--- src/rtl/cal_dac_pkg.sv ---
// Shared types and constants for the comparator threshold DAC driver.
package cal_dac_pkg;

  localparam int unsigned DAC_FRAME_BITS = 16;

  typedef enum logic [2:0] {
    IDLE,
    CS_SETUP,
    SHIFT,
    CS_HOLD,
    LDAC,
    SETTLE
  } dac_state_t;

endpackage

--- src/rtl/spi_half_tick.sv ---
// SCLK half-period timer: one-cycle tick at the end of every CLK_DIV-cycle half-period.
module spi_half_tick #(
  parameter int unsigned CLK_DIV = 2
) (
  input  logic clk_i,
  input  logic rst_i,
  input  logic restart_i,
  output logic tick_o
);

  localparam int unsigned CW = $clog2(CLK_DIV + 1);
  localparam logic [CW-1:0] RELOAD = CW'(CLK_DIV - 1);
  localparam logic [CW-1:0] ONE    = CW'(1);

  logic [CW-1:0] cnt_q, cnt_d;

  assign tick_o = (cnt_q == '0);

  always_comb begin
    cnt_d = cnt_q - ONE;
    if (restart_i || (cnt_q == '0)) begin
      cnt_d = RELOAD;
    end
  end

  always_ff @(posedge clk_i) begin
    if (rst_i) begin
      cnt_q <= '0;
    end else begin
      cnt_q <= cnt_d;
    end
  end

endmodule

--- src/rtl/dac_threshold_drv.sv ---
// Threshold write responder: shifts a 16-bit code into a mode-0 SPI DAC, pulses LDAC,
// then waits for the analog level to settle before reporting ready again.
module dac_threshold_drv
  import cal_dac_pkg::*;
#(
  parameter int unsigned CLK_DIV       = 2,
  parameter int unsigned LDAC_CYCLES   = 2,
  parameter int unsigned SETTLE_CYCLES = 16
) (
  input  logic                      clk_i,
  input  logic                      rst_i,
  input  logic [DAC_FRAME_BITS-1:0] threshold_i,
  input  logic                      threshold_wre_i,
  output logic                      threshold_rdy_o,
  output logic [DAC_FRAME_BITS-1:0] dac_value_o,
  output logic                      ovr_o,
  output logic                      dac_cs_n_o,
  output logic                      dac_sclk_o,
  output logic                      dac_din_o,
  output logic                      dac_ldac_n_o
);

  localparam int unsigned SMAX = (SETTLE_CYCLES > LDAC_CYCLES) ? SETTLE_CYCLES : LDAC_CYCLES;
  localparam int unsigned SW   = $clog2(SMAX + 1);
  localparam logic [SW-1:0] LDAC_LOAD   = SW'(LDAC_CYCLES - 1);
  localparam logic [SW-1:0] SETTLE_LOAD = SW'(SETTLE_CYCLES - 1);
  localparam logic [SW-1:0] SONE        = SW'(1);
  localparam logic [4:0]    LAST_BIT    = 5'(DAC_FRAME_BITS - 1);

  dac_state_t                state_q, state_d;
  logic [DAC_FRAME_BITS-1:0] shreg_q, shreg_d;
  logic [DAC_FRAME_BITS-1:0] code_q, code_d;
  logic [DAC_FRAME_BITS-1:0] dac_value_q, dac_value_d;
  logic [4:0]                bit_q, bit_d;
  logic [SW-1:0]             scnt_q, scnt_d;
  logic cs_n_q, cs_n_d, sclk_q, sclk_d, din_q, din_d, ldac_n_q, ldac_n_d, ovr_q, ovr_d;
  logic tick, restart;

  assign restart = (state_d != state_q);

  spi_half_tick #(.CLK_DIV(CLK_DIV)) u_half_tick (
    .clk_i     (clk_i),
    .rst_i     (rst_i),
    .restart_i (restart),
    .tick_o    (tick)
  );

  // Pin outputs are decoded from the next state and registered, so pins never glitch.
  always_comb begin
    state_d     = state_q;
    shreg_d     = shreg_q;
    code_d      = code_q;
    dac_value_d = dac_value_q;
    bit_d       = bit_q;
    scnt_d      = scnt_q;
    cs_n_d      = cs_n_q;
    sclk_d      = sclk_q;
    din_d       = din_q;
    ldac_n_d    = ldac_n_q;
    ovr_d       = ovr_q | (threshold_wre_i && (state_q != IDLE));
    case (state_q)
      IDLE: begin
        if (threshold_wre_i) begin
          code_d  = threshold_i;
          shreg_d = threshold_i;
          din_d   = threshold_i[DAC_FRAME_BITS-1];
          cs_n_d  = 1'b0;
          sclk_d  = 1'b0;
          bit_d   = '0;
          state_d = CS_SETUP;
        end
      end
      CS_SETUP: begin
        if (tick) begin
          sclk_d  = 1'b1;
          state_d = SHIFT;
        end
      end
      SHIFT: begin
        // din advances on the falling edge; the bit index advances on the next rising edge.
        if (tick) begin
          if (sclk_q) begin
            sclk_d = 1'b0;
            if (bit_q != LAST_BIT) begin
              shreg_d = shreg_q << 1;
              din_d   = shreg_d[DAC_FRAME_BITS-1];
            end
          end else if (bit_q == LAST_BIT) begin
            state_d = CS_HOLD;
          end else begin
            bit_d  = bit_q + 5'd1;
            sclk_d = 1'b1;
          end
        end
      end
      CS_HOLD: begin
        if (tick) begin
          cs_n_d      = 1'b1;
          ldac_n_d    = 1'b0;
          dac_value_d = code_q;
          scnt_d      = LDAC_LOAD;
          state_d     = LDAC;
        end
      end
      LDAC: begin
        if (scnt_q == '0) begin
          ldac_n_d = 1'b1;
          scnt_d   = SETTLE_LOAD;
          state_d  = (SETTLE_CYCLES == 0) ? IDLE : SETTLE;
        end else begin
          scnt_d = scnt_q - SONE;
        end
      end
      SETTLE: begin
        if (scnt_q == '0) begin
          state_d = IDLE;
        end else begin
          scnt_d = scnt_q - SONE;
        end
      end
      default: state_d = IDLE;
    endcase
  end

  always_ff @(posedge clk_i) begin
    if (rst_i) begin
      state_q     <= IDLE;
      shreg_q     <= '0;
      code_q      <= '0;
      dac_value_q <= '0;
      bit_q       <= '0;
      scnt_q      <= '0;
      cs_n_q      <= 1'b1;
      sclk_q      <= 1'b0;
      din_q       <= 1'b0;
      ldac_n_q    <= 1'b1;
      ovr_q       <= 1'b0;
    end else begin
      state_q     <= state_d;
      shreg_q     <= shreg_d;
      code_q      <= code_d;
      dac_value_q <= dac_value_d;
      bit_q       <= bit_d;
      scnt_q      <= scnt_d;
      cs_n_q      <= cs_n_d;
      sclk_q      <= sclk_d;
      din_q       <= din_d;
      ldac_n_q    <= ldac_n_d;
      ovr_q       <= ovr_d;
    end
  end

  assign threshold_rdy_o = (state_q == IDLE) & ~threshold_wre_i & ~rst_i;
  assign dac_value_o     = dac_value_q;
  assign ovr_o           = ovr_q;
  assign dac_cs_n_o      = cs_n_q;
  assign dac_sclk_o      = sclk_q;
  assign dac_din_o       = din_q;
  assign dac_ldac_n_o    = ldac_n_q;

endmodule

--- config.mk ---
export PLATFORM = ihp-sg13g2
export DESIGN_NAME = dac_threshold_drv
export DESIGN_NICKNAME = d
export VERILOG_FILES = /design/src/rtl/cal_dac_pkg.sv /design/src/rtl/spi_half_tick.sv /design/src/rtl/dac_threshold_drv.sv
export SDC_FILE = /design/constraint.sdc
export NUM_CORES = 1
export LEC_CHECK = 0
export ABC_CLOCK_PERIOD_IN_PS = 1400
export CAP_MARGIN = 20
export CORE_ASPECT_RATIO = 0.6
export CORE_UTILIZATION = 53
export CTS_BUF_LIST = sg13g2_buf_4
export DETAILED_ROUTE_END_ITERATION = 8
export DONT_BUFFER_PORTS = 1
export PLACE_DENSITY = 0.71
export SLEW_MARGIN = 20
export SYNTH_ARGS = -nofsm -noshare
export SYNTH_HDL_FRONTEND = slang
export SYNTH_SLANG_ARGS = --single-unit
--- constraint.sdc ---
create_clock -name clk_i -period 1.4 [get_ports clk_i]
set_clock_uncertainty 0.1 [all_clocks]
set_input_delay 0.28 -clock clk_i [delete_from_list [all_inputs] [get_ports clk_i]]
set_output_delay 0.28 -clock clk_i [all_outputs]
set_load 0.005 [all_outputs]
=== Word-level counts from Yosys, hierarchy flattened ===
Index checks and enable logic that the tools add are counted.

* Bits in registers: 67
* Bits of input ports: 19
* Logic and storage cells: 98

* Add/sub/neg operators: 3
* Equality and inequality tests: 18
* Multiplexer cells: 39
* Bitwise logic cells: 5
* Reductions and logical operators: 20

{| class="wikitable"
|+ Operators by type and width
! cell !! count
|-
| 2-to-1 mux 15 bit || 4
|-
| 2-to-1 mux 5 bit || 7
|-
| one-hot mux 15 bit (2 select lines) || 1
|-
| 2-to-1 mux 3 bit || 8
|-
| inequality test 2 bit, second input constant || 10
|-
| one-hot mux 3 bit (6 select lines) || 1
|-
| one-hot mux 5 bit (3 select lines) || 1
|-
| 2-to-1 mux 1 bit || 12
|-
| one-hot mux 5 bit (2 select lines) || 1
|-
| AND reduction 5 bit || 2
|-
| AND reduction 3 bit || 3
|-
| nonzero test 3 bit || 3
|-
| equality test 3 x 2 -> 1 bit, second input constant || 2
|-
| equality test 3 bit, second input constant || 2
|-
| one-hot mux 1 bit (2 select lines) || 3
|-
| nonzero test 2 bit || 3
|-
| adder 5 x 1 -> 5 bit, second input constant || 1
|-
| equality test 5 x 4 -> 1 bit, second input constant || 1
|-
| zero test 5 bit || 1
|-
| inequality test 5 x 4 -> 1 bit, second input constant || 1
|-
| subtractor 5 x 1 -> 5 bit, second input constant || 1
|-
| AND reduction 2 bit || 2
|-
| AND reduction 4 bit || 1
|-
| equality test 3 x 1 -> 1 bit, second input constant || 1
|-
| 11 further kinds || 13
|}

=== Logic depth before layout (Yosys ltp) ===
Gate-level depths: netlist of the first run.

* Depth after elaboration: 8
* Mapped depth: 7
* Mapped depth without buffers: 4

=== Hierarchy ===
A second synthesis of the first run with hierarchy kept.

* Cells, all modules: 352
* Area total of the unflattened synthesis: 6,005.6 um2

{| class="wikitable"
|+ Modules (own cells, without submodules)
! module !! instances !! cells each !! area each (um2) !! seq. area each (um2)
|-
| dac_threshold_drv || 1 || 344 || 5,855.0 || 3,184.3
|-
| spi_half_tick || 1 || 8 || 150.6 || 98.0
|}

=== Worst setup path before layout of the first run ===
No wires, ideal clock.

* Path type: register to register
* Start: register state_q[2]
* End: register bit_q[0]
* Data arrival time: 0.941 ns
* Data required time: 1.178 ns
* Setup slack: 0.237 ns
* Cell stages (with the launch flop): 6
* Clock period less this slack: 1.163 ns
* Path through: dfrbpq_1 buf_16 or2_1 nor4_2 a21o_1 o21ai_1

* Cells in the longest elaborated chain, start to end: 3
* Elaborated cells between the ends (all ways): 9

{| class="wikitable"
|+ Ends and longest elaborated chain
! element !! RTL line !! RTL
|-
| start, declared || dac_threshold_drv.sv:30 || <nowiki>dac_state_t state_q, state_d;</nowiki>
|-
| start signal, assigned || dac_threshold_drv.sv:139 || <nowiki>state_q <= state_d;</nowiki>
|-
| equality test 3 x 2 -> 1 bit or zero test 3 bit (tied branches) || dac_threshold_drv.sv:61 || <nowiki>case (state_q)</nowiki>
|-
| inequality test 2 bit (no source line) or nonzero test 2 bit (tied branches) || n/a ||
|-
| AND reduction 5 bit (no source line) || n/a ||
|-
| end signal, assigned || dac_threshold_drv.sv:143 || <nowiki>bit_q <= bit_d;</nowiki>
|-
| end, declared || dac_threshold_drv.sv:34 || <nowiki>logic [4:0] bit_q, bit_d;</nowiki>
|}

Several ways; a longest one is shown, not always the timed one.
A chain may end at the register's enable or synchronous reset.

=== Worst setup path in the final report of the first run ===
* Start: register state_q[0]
* End: output threshold_rdy_o

* Cells in the longest elaborated chain, start to end: 3

{| class="wikitable"
|+ Ends and longest elaborated chain
! element !! RTL line !! RTL
|-
| zero test 3 bit || dac_threshold_drv.sv:153 || <nowiki>assign threshold_rdy_o = (state_q == IDLE) & ~threshold_wre_i & ~rst_i;</nowiki>
|-
| bitwise AND 1 bit (2 in series) || dac_threshold_drv.sv:153 ||
|-
| end, declared || dac_threshold_drv.sv:14 || <nowiki>output logic threshold_rdy_o,</nowiki>
|}

No other way between the ends.

==> results of run 1 <==
-- power groups by stage --
| stage | logic, W | registers, W | clock network (W) |
|---|---|---|---|
| after floorplan | 0.000287 | 0.00279 | 0 |
| after global placement | 0.000336 | 0.00280 | 0 |
| after detailed placement | 0.000347 | 0.00280 | 0 |
| after CTS | 0.000390 | 0.00277 | 0.000960 |
| after global routing | 0.000464 | 0.00278 | 0.00105 |
| final | 0.000416 | 0.00277 | 0.000941 |
-- sequential cells by signal, indices dropped and copies added (netlist names), 2 cells and up --
signal             flops
scnt_q                 5
u_half_tick.cnt_q      2
bit_q                  5
dac_value_o           16
code_q                16
state_q                3
shreg_q               15
-- cell usage after synthesis, types with 6 or more instances --
master and number:
inv_1 6, a21oi_1 42, a221oi_1 19, nand2b_1 18, nor2_1 24, nand4_1 9
o21ai_1 23, dfrbpq_1 67, buf_1 20, nor3_1 7, nand2_1 82, nand3_1 9
-- cell families (layout without fill, tap and decap cells) --
family / Yosys count / in the layout
AO/OA/AOI/OAI: 89 / 89
buffers and inverters: 34 / 105
XOR/XNOR: 1 / 1
AND/OR/NAND/NOR: 175 / 175
other: 1 / 67
flip-flops: 67 / 67
-- routing by layer --
metal	track usage [%]	up-vias	part of all wire, %	routed length [um]
Metal2	16.9	1249	47	5380
Metal3	13.6	56	50	5750
Metal4	0.0453	0	2.8	326
Metal1	-	1520	-	-
Metal5	0	-	0	0
-- final cells by class --
class	count	area (um^2)	share of cell area [%]
Timing Repair Buffer	68	713	9.80
Sequential cell	67	3290	45.2
Inverter	7	43.5	0.599
Clock inverter	13	70.8	0.973
Tie cell	67	486	6.68
Clock buffer	17	247	3.39
Multi-Input combinational cell	265	2430	33.4
-- stage by stage --
step	hold WS (ns)	setup TNS, ns	util, %
after CTS	0.000152	0	65.0
after global placement	0.175	0	60.1
after global routing	0.00901	-0.0167	66.8
after detailed placement	0.174	0	60.1
final	0.0314	0	66.8
after floorplan	0.158	0	-
-- worst max-delay path, cell delays in order (launching register included) --
cell and delay (ns):
dfrbpq_2 0.21, buf_1 0.10, nor3_2 0.14, buf_2 0.11, inv_1 0.05, nor3_2 0.08
-- cells in the final DEF, fill, tap and decap left out --
cell           instances
xnor2_1                1
inv_4                  1
tiehi                 67
nor4_1                 3
a221oi_1              19
a21oi_1               42
nor3_2                 2
nand3_1                9
a22oi_1                3
a21o_1                 2
nor2_1                24
o21ai_1               23
nand2_1               82
and2_1                 3
nor2_2                 1
nand2_2                1
and4_1                 1
nand3b_1               4
nand4_1                9
nand2b_1              18
dfrbpq_2               3
dfrbpq_1              64
nand2b_2               1
dlygate4sd3_1         19
nor4_2                 2
or3_1                  1
nor3_1                 6
buf_1                 37
inv_1                 19
buf_8                  1
or2_1                  4
nor2b_1                4
buf_2                  9
buf_4                 19
-- worst min-delay path by stage --
stage | start | end | slack [ns] | depth (start not counted)
floorplan | bit_q[4]$_SDFFE_PP0P_ | bit_q[4]$_SDFFE_PP0P_ | 0.16 | 2
global placement | bit_q[4]$_SDFFE_PP0P_ | bit_q[4]$_SDFFE_PP0P_ | 0.17 | 2
detailed placement | bit_q[4]$_SDFFE_PP0P_ | bit_q[4]$_SDFFE_PP0P_ | 0.17 | 2
CTS | threshold_i[14] | code_q[14]$_SDFFE_PP0P_ | 0.0002 | 2
global route | threshold_wre_i | ovr_o$_SDFF_PP0_ | 0.009 | 2
finish | threshold_wre_i | ovr_o$_SDFF_PP0_ | 0.03 | 2
-- what timing repair did --
action | CTS | global route
resized for setup | 2 | 6
pin swaps | 0 | 5
hold endpoints to repair | 43 | 7
hold buffers | 12 | 7
endpoints found under the setup margin | 1 | 21
setup buffers | 1 | 2
==> results.txt, run 1 <==
The number of well-tap cells placed came out at 0. The total clock buffers created by CTS came out at 17. The maximum clock rate is about 0.75 GHz. For this run, the number of Yosys warnings is 1. The minimum setup slack in the final design is 0.0594 ns.

The share of total power dissipated in sequential elements is between 60% and 70%. Setup repair after global routing could not meet its margin everywhere. The post-detailed-route wirelength per cell is about 23 um. The area added between synthesis and finish is 20.3%. The root buffer cell chosen for the clock tree is buf_4. The number of sinks driven by the clock tree is 67.

The synthesized area divided by synthesized cell count came out at approximately 16 um^2. The clock insertion delay at the later pin of the skew report came out at ~0.28 ns. In this run the static leakage power is about 250 nW. The first TritonRoute pass finished after 4 iterations. Summed over all layers, the global routing overflow is 0. The unique cell type count in the Yosys netlist is 33.

The minimum clock period after layout came out at 1.34 ns. The number of diodes added for antenna fixing is 0. The checks that failed: fanout limit.

The count of placed standard cells in the final layout, fillers left out is around 500. The floorplan has 21 rows. The cell area reported after detailed placement came out at between 6000 and 7000 um^2. The simple-gate share of the synthesized area is between 20% and 30%.

The count of vias placed by the detailed router is approximately 2,800. The number of antenna violations at the first check in global routing is 0. The worst setup path is of the reg2out kind. The effective utilization at floorplan came out at between 50% and 60%. In the synthesized netlist the dominant register cell turns out to be dfrbpq_1. The core outline area is approximately 11,000 um^2.

The global-route wire length before repair came out at around 18,000 um. The total power per unit cell area is between 500 and 600 nW/um^2. For this run, the post-layout net count is 512. The residual antenna-violating net count after detailed routing came out at 0. Following the worst setup path forward leads to its endpoint at threshold_rdy_o. The mapped cell area came out at ~6000 um^2. The share of power burned in the clock network is between 20 and 25%. The pre-CTS setup slack came out at about 0.086 ns. The dominant combinational cell family by area after synthesis is simple AND/OR/NAND/NOR gates.

For the worst flop-to-flop path, the logic depth is 6. The number of max-fanout violations in the final report came out at 1. The design draws 0.00413 W. The buffer levels on the longest clock path is 2. The flow ran to the end, but the final reports show violations. The startpoint identified for the worst register-to-register timing path is state_q[0]$_SDFF_PP0_. The path class of the tightest hold or removal check is in2reg. The post-synthesis instance total is around 370. The count of endpoints failing hold in the final timing report came out at 0. The parity-gate share of the synthesized area counting xor and xnor cells came out at 0.240%. The filler cells instantiated in the layout total 589. The post-route netlist has under 10% of its cells at a drive strength greater than 1. The worst setup path startpoint is state_q[0]$_SDFF_PP0_.

Yosys attributes the largest share of cell area to dfrbpq_1 54%, nand2_1 9.8%, a21oi_1 6.3%, a221oi_1 4.6%, o21ai_1 3.5%. The die is between 100 and 150 um tall. In this run the tool buffered the top-level ports with 0 buffer cells. Measured along the x axis, the die boundary spans 173 um. The tool flagged a number of max-cap violations equal to 0. The post-route standard cell area excluding fillers came out at 7280 um^2.

The count of final max-slew check failures is 0. The actual transition at the worst max-transition pin is 0.259 ns. STA classifies the critical path endpoint as an output pin. The internal power of the cells totals between 0.003 and 0.004 W. In this run the register-to-register setup slack is 0.13 ns. Net switching is 18.3% of the power. The clock-pin slew of the registers on the worst-case setup and hold paths is ~0.040 ns. The DRC violation count after routing came out at 0. The I/O pin count is slightly above 40. The total of endpoints with negative setup slack in the final report is 0. The final weighted congestion in routability-driven placement came out at between 0.4 and 0.5. The post-detailed-route via-to-cell ratio came out at around 5.6. The CTS tree is built.

The wire length after detailed routing came out at between 10,000 and 15,000 um. The capture point of the worst reg-to-reg path is shreg_q[12]$_SDFFE_PP0P_. The pin count of the biggest net entering global routing came out at 41. The sequential element share of the synthesized area came out at 54.3%.

Synthesis inferred 67 register bits. The initial DRC count is 123. The data arrival time at the worst-slack endpoint came out at around 0.96 ns. The worst setup path is launched from a flop. The maximum vdd drop came out at between 0.008 and 0.009 V. The area fraction in compound gates after synthesis came out at between 15 and 20%. The switching component of the power is about 0.00075 W. dfrbpq_1 takes more of the synthesized area than any other cell.

Data on the critical path is required at its endpoint by 1.02 ns. The part of the power in combinational logic is slightly above 10%. The detailed placement HPWL is 7910 um.

The floorplan step defined a die boundary enclosing a little over 20,000 um^2. The portion of synthesized area spent on multiplexers is 0%. The H-tree depth came out at 4. The final critical-path share of the clock period is 95.8%. The area share of the largest cell type after synthesis came out at between 50% and 60%. The headroom to the max-slew limit came out at between 80% and 90%. The number of global-route vias before repair came out at ~2,900. The number of cells in the design after placement is roughly 440. The largest fanout on the critical path is 6. The overall fraction of global-route tracks in use came out at approximately 7.5%.
No activity file was read; power rests on OpenSTA's default activity.
==> run 2: changes to the inputs <==
CORE_ASPECT_RATIO = 1.4   (was 0.6)
==> run 2 against run 1 <==
Compared with the run above:
- the run still ends with fanout limit unresolved
- first-iteration DRC count grew 100%
- wire length fell by 3.6%
- count of clock-buffer cells in the layout unchanged
- flip-flop and latch count unchanged
- clock power is essentially flat
- cell area decreased by 0.15%
- via count up 0.50%
==> results.txt, run 2 (synthesis gave the netlist of run 1 again) <==
The largest fanout on the critical path is 6 (unchanged). The core outline area is 11,200 um^2 (was 10,900 um^2). Worst-path cell chain: nand4_1 -> or2_2 -> nand2_1 -> a21oi_1 -> dlygate4sd3_1 (was buf_1 -> nor3_2 -> buf_2 -> inv_1 -> nor3_2). The effective utilization at floorplan is 54.0% (was 55.5%).

The footprint of the flip-flops and latches is 3280 um^2 (was 3290 um^2). The root buffer cell is buf_4 (unchanged). The residual antenna-violating net count after detailed routing is 0 (unchanged). The end point of the critical path was dac_sclk_o$_SDFFE_PP0P_ (was threshold_rdy_o). The total power per unit cell area came to 567 nW/um^2 (about the same). The clock-pin slew of the registers on the worst-case setup and hold paths came out at 0.04 ns (about the same). The largest stage delay on the critical path is 0.38 ns (was 0.21 ns). The clock insertion delay at the later pin of the skew report is 0.28 ns (about the same). The beginning of the worst hold path is rst_i (was threshold_wre_i). The maximum clock rate came out at 0.768 GHz (was 0.746 GHz). The total of endpoints with negative setup slack in the final report came out at 0 (unchanged). The count of final max-slew check failures is 0 (unchanged). The DRC violation count after routing was 0 (unchanged).

The path depth of the worst reg2reg path is 5 (was 6). The post-detailed-route via-to-cell ratio came out at 5.75 (was 5.61). The number of core rows came out at 33 (was 21). The die extent in x was 125 um (was 173 um). The I/O pin count came out at 41 (unchanged).

The element type at the critical path end was a flop (was output pin). The number of antenna violations at the first check in global routing is 0 (unchanged). The internal power component came out at 0.00338 W (was 0.00337 W). The leading cell type in the layout, fill and taps excluded is nand2_1 (unchanged). The headroom to the max-slew limit is 85.9% (was 89.7%).

The post-route setup TNS is 0 ns (unchanged). The origin of the critical flop-to-flop path is bit_q[1]$_SDFFE_PP0P_ (was state_q[0]$_SDFF_PP0_). Violated checks: fanout limit (unchanged). The gate family responsible for the most delay along the worst path was simple AND/OR/NAND/NOR gates (was buffers and inverters). Status: finished with violations (unchanged). The worst setup path startpoint is bit_q[1]$_SDFFE_PP0P_ (was state_q[0]$_SDFF_PP0_). The overall fraction of global-route tracks in use came out at 7.55% (about the same). The share of layout cells above drive strength 1 is 7.29% (was 7.94%). The actual transition at the worst max-transition pin is 0.353 ns (was 0.259 ns). The count of buffering cells on the critical path with inverters included is 1 (was 3). The final net count was 502 (was 512). The pre-CTS setup slack is 0.129 ns (was 0.0861 ns).

The H-tree depth came out at 4 (unchanged). The final critical-path share of the clock period came out at 93.0% (was 95.8%). The initial DRC count is 247 (was 123). The total area of multi-input combinational cells is 2420 um^2 (was 2430 um^2).

The number of diodes added for antenna fixing is 0 (unchanged). The CTS tree is built (unchanged). The detailed placement HPWL is 7550 um (was 7910 um). The number of port buffers is 0 (unchanged). The area enclosed by the die boundary came out at 20,200 um^2 (was 20,400 um^2).

The number of global-route vias before repair came out at 2,728 (was 2,860). The Metal2 wire length is 6120 um (was 5380 um). Unrepaired setup endpoints after global routing: no (was yes). The minimum clock period after layout came to 1.30 ns (was 1.34 ns). The count of maximum capacitance violations came out at 0 (unchanged). The wire length after detailed routing was 11,000 um (was 11,500 um). The data arrival time at the worst-slack endpoint came to 1.37 ns (was 0.96 ns).

The share of the core filled with cells came out at 64.9% (was 66.8%). The category of the critical setup timing path was reg2reg (was reg2out). The area added between synthesis and finish is 20.1% (was 20.3%).

The total clock buffers created by CTS came out at 17 (unchanged). The total Metal3 wirelength after detailed routing is 4400 um (was 5750 um). The count of vias placed by the detailed router came out at 2,839 (was 2,825). The number of max-fanout violations in the final report came out at 3 (was 1).

The die boundary height is 161 um (was 118 um). The switching component of the power is 0.000744 W (was 0.000753 W). The count of endpoints failing hold in the final timing report came out at 0 (unchanged). The part of the power in combinational logic was 9.8% (was 10.1%). The post-detailed-route wirelength per cell is 22.4 um (was 22.7 um). The amount of wire on Metal4 after detailed routing came to 514 um (was 326 um). The share of power burned in the clock network is 22.8% (about the same). The class of the most critical hold timing path is in2reg (unchanged). The register-to-register setup slack is 0.1 ns (was 0.13 ns). The leakage power is 273 nW (was 249 nW). The critical path's slowest cell is dlygate4sd3_1 (was dfrbpq_2). The capture point of the worst reg-to-reg path was dac_sclk_o$_SDFFE_PP0P_ (was shreg_q[12]$_SDFFE_PP0P_). The number of sinks driven by the clock tree came out at 67 (unchanged).

The fraction of power spent switching nets came to 18.1% (was 18.3%). The fraction of power consumed by sequential logic is 67.4% (was 67.1%). The maximum vdd drop is 0.00472 V (was 0.00805 V). The required time at the endpoint of the critical path came out at 1.46 ns (was 1.02 ns). The minimum setup slack in the final design came out at 0.0981 ns (was 0.0594 ns). The global-route wire length before repair came out at 17,000 um (was 17,700 um). The aggregate global routing overflow is 0 (unchanged). The count of cell instances traversed by the critical path is 5 (unchanged). The number of well-tap cells placed came out at 0 (unchanged). The final weighted congestion in routability-driven placement came to 0.486 (was 0.495).

The first-pass detailed-route iteration total is 4 (unchanged). The sort of element at the start of the critical path is a flop (unchanged). The buffer levels on the longest clock path is 2 (unchanged). The number of filler cells placed in the layout was 601 (was 589). The pin count of the biggest net entering global routing came out at 66 (was 41). Most frequent cells in the layout: 82 x nand2_1, 67 x dfrbpq_1, 67 x tiehi (was 82 x nand2_1, 67 x tiehi, 64 x dfrbpq_1).
run 2: cell count changes in the layout (fill, tap and decap cells not counted), moves of 2 or more:
cell      previous run  this run
dfrbpq_2             3         0
dfrbpq_1            64        67
buf_8                1         3
buf_1               37        27
buf_2                9         5
run 2: area by class of cell:
type | count | share of cell area (%)
sequential | 67 | 45.2
multi-input combinational | 265 | 33.3
timing repair buffer | 58 | 9.82
tie | 67 | 6.69
clock buffer | 17 | 3.40
clock inverter | 13 | 0.974
inverter | 7 | 0.599
run 2: how the worst min path moves through the flow:
stage	endpoint	cells after the start	slack, ns
2_1_floorplan	bit_q[4]$_SDFFE_PP0P_	2	0.16
3_3_place_gp	bit_q[4]$_SDFFE_PP0P_	2	0.17
3_5_place_dp	dac_value_o[4]$_SDFFE_PP0P_	2	0.18
4_1_cts	dac_value_o[6]$_SDFFE_PP0P_	1	-0.04
5_1_grt	dac_value_o[6]$_SDFFE_PP0P_	2	0.01
6_report	scnt_q[2]$_SDFFE_PP0P_	3	0.04
run 2: worst register-to-register path, stage by stage, from the launching register on:
cell           delay [ns]
dfrbpq_1             0.24
nand4_1              0.18
or2_2                0.20
nand2_1              0.04
a21oi_1              0.05
dlygate4sd3_1        0.38
run 2: power by group through the flow:
stage	Combinational [W]	Clock (W)	Sequential, W
final	0.000405	0.000939	0.00278
after global routing	0.000451	0.00106	0.00278
after CTS	0.000340	0.000960	0.00277
after detailed placement	0.000326	0	0.00281
after global placement	0.000317	0	0.00280
after floorplan	0.000287	0	0.00279
run 2: through the flow:
step                      total power [W]  hold slack [ns]  cell area, um^2  cells
after floorplan                   0.00307            0.158             6530    433
after global placement            0.00312            0.172             6500    435
after detailed placement          0.00313            0.180             6500    435
after CTS                         0.00407          -0.0399             6890    469
after global routing              0.00429           0.0125             7260    494
final                             0.00412           0.0385             7260    494
run 2: metal layers:
metal / global-route usage (%) / vias up / share of wire [%]
Metal1: - / 1504 / -
Metal2: 20.9 / 1251 / 55
Metal3: 10.5 / 84 / 40
Metal4: 0.0941 / 0 / 4.7
Metal5: 0 / - / 0
run 2: what timing repair did:
action,in CTS,in global routing
resized for setup,0,3
setup buffers,0,8
hold buffers,4,17
endpoints found under the setup margin,0,10
endpoints found under the hold margin,57,44
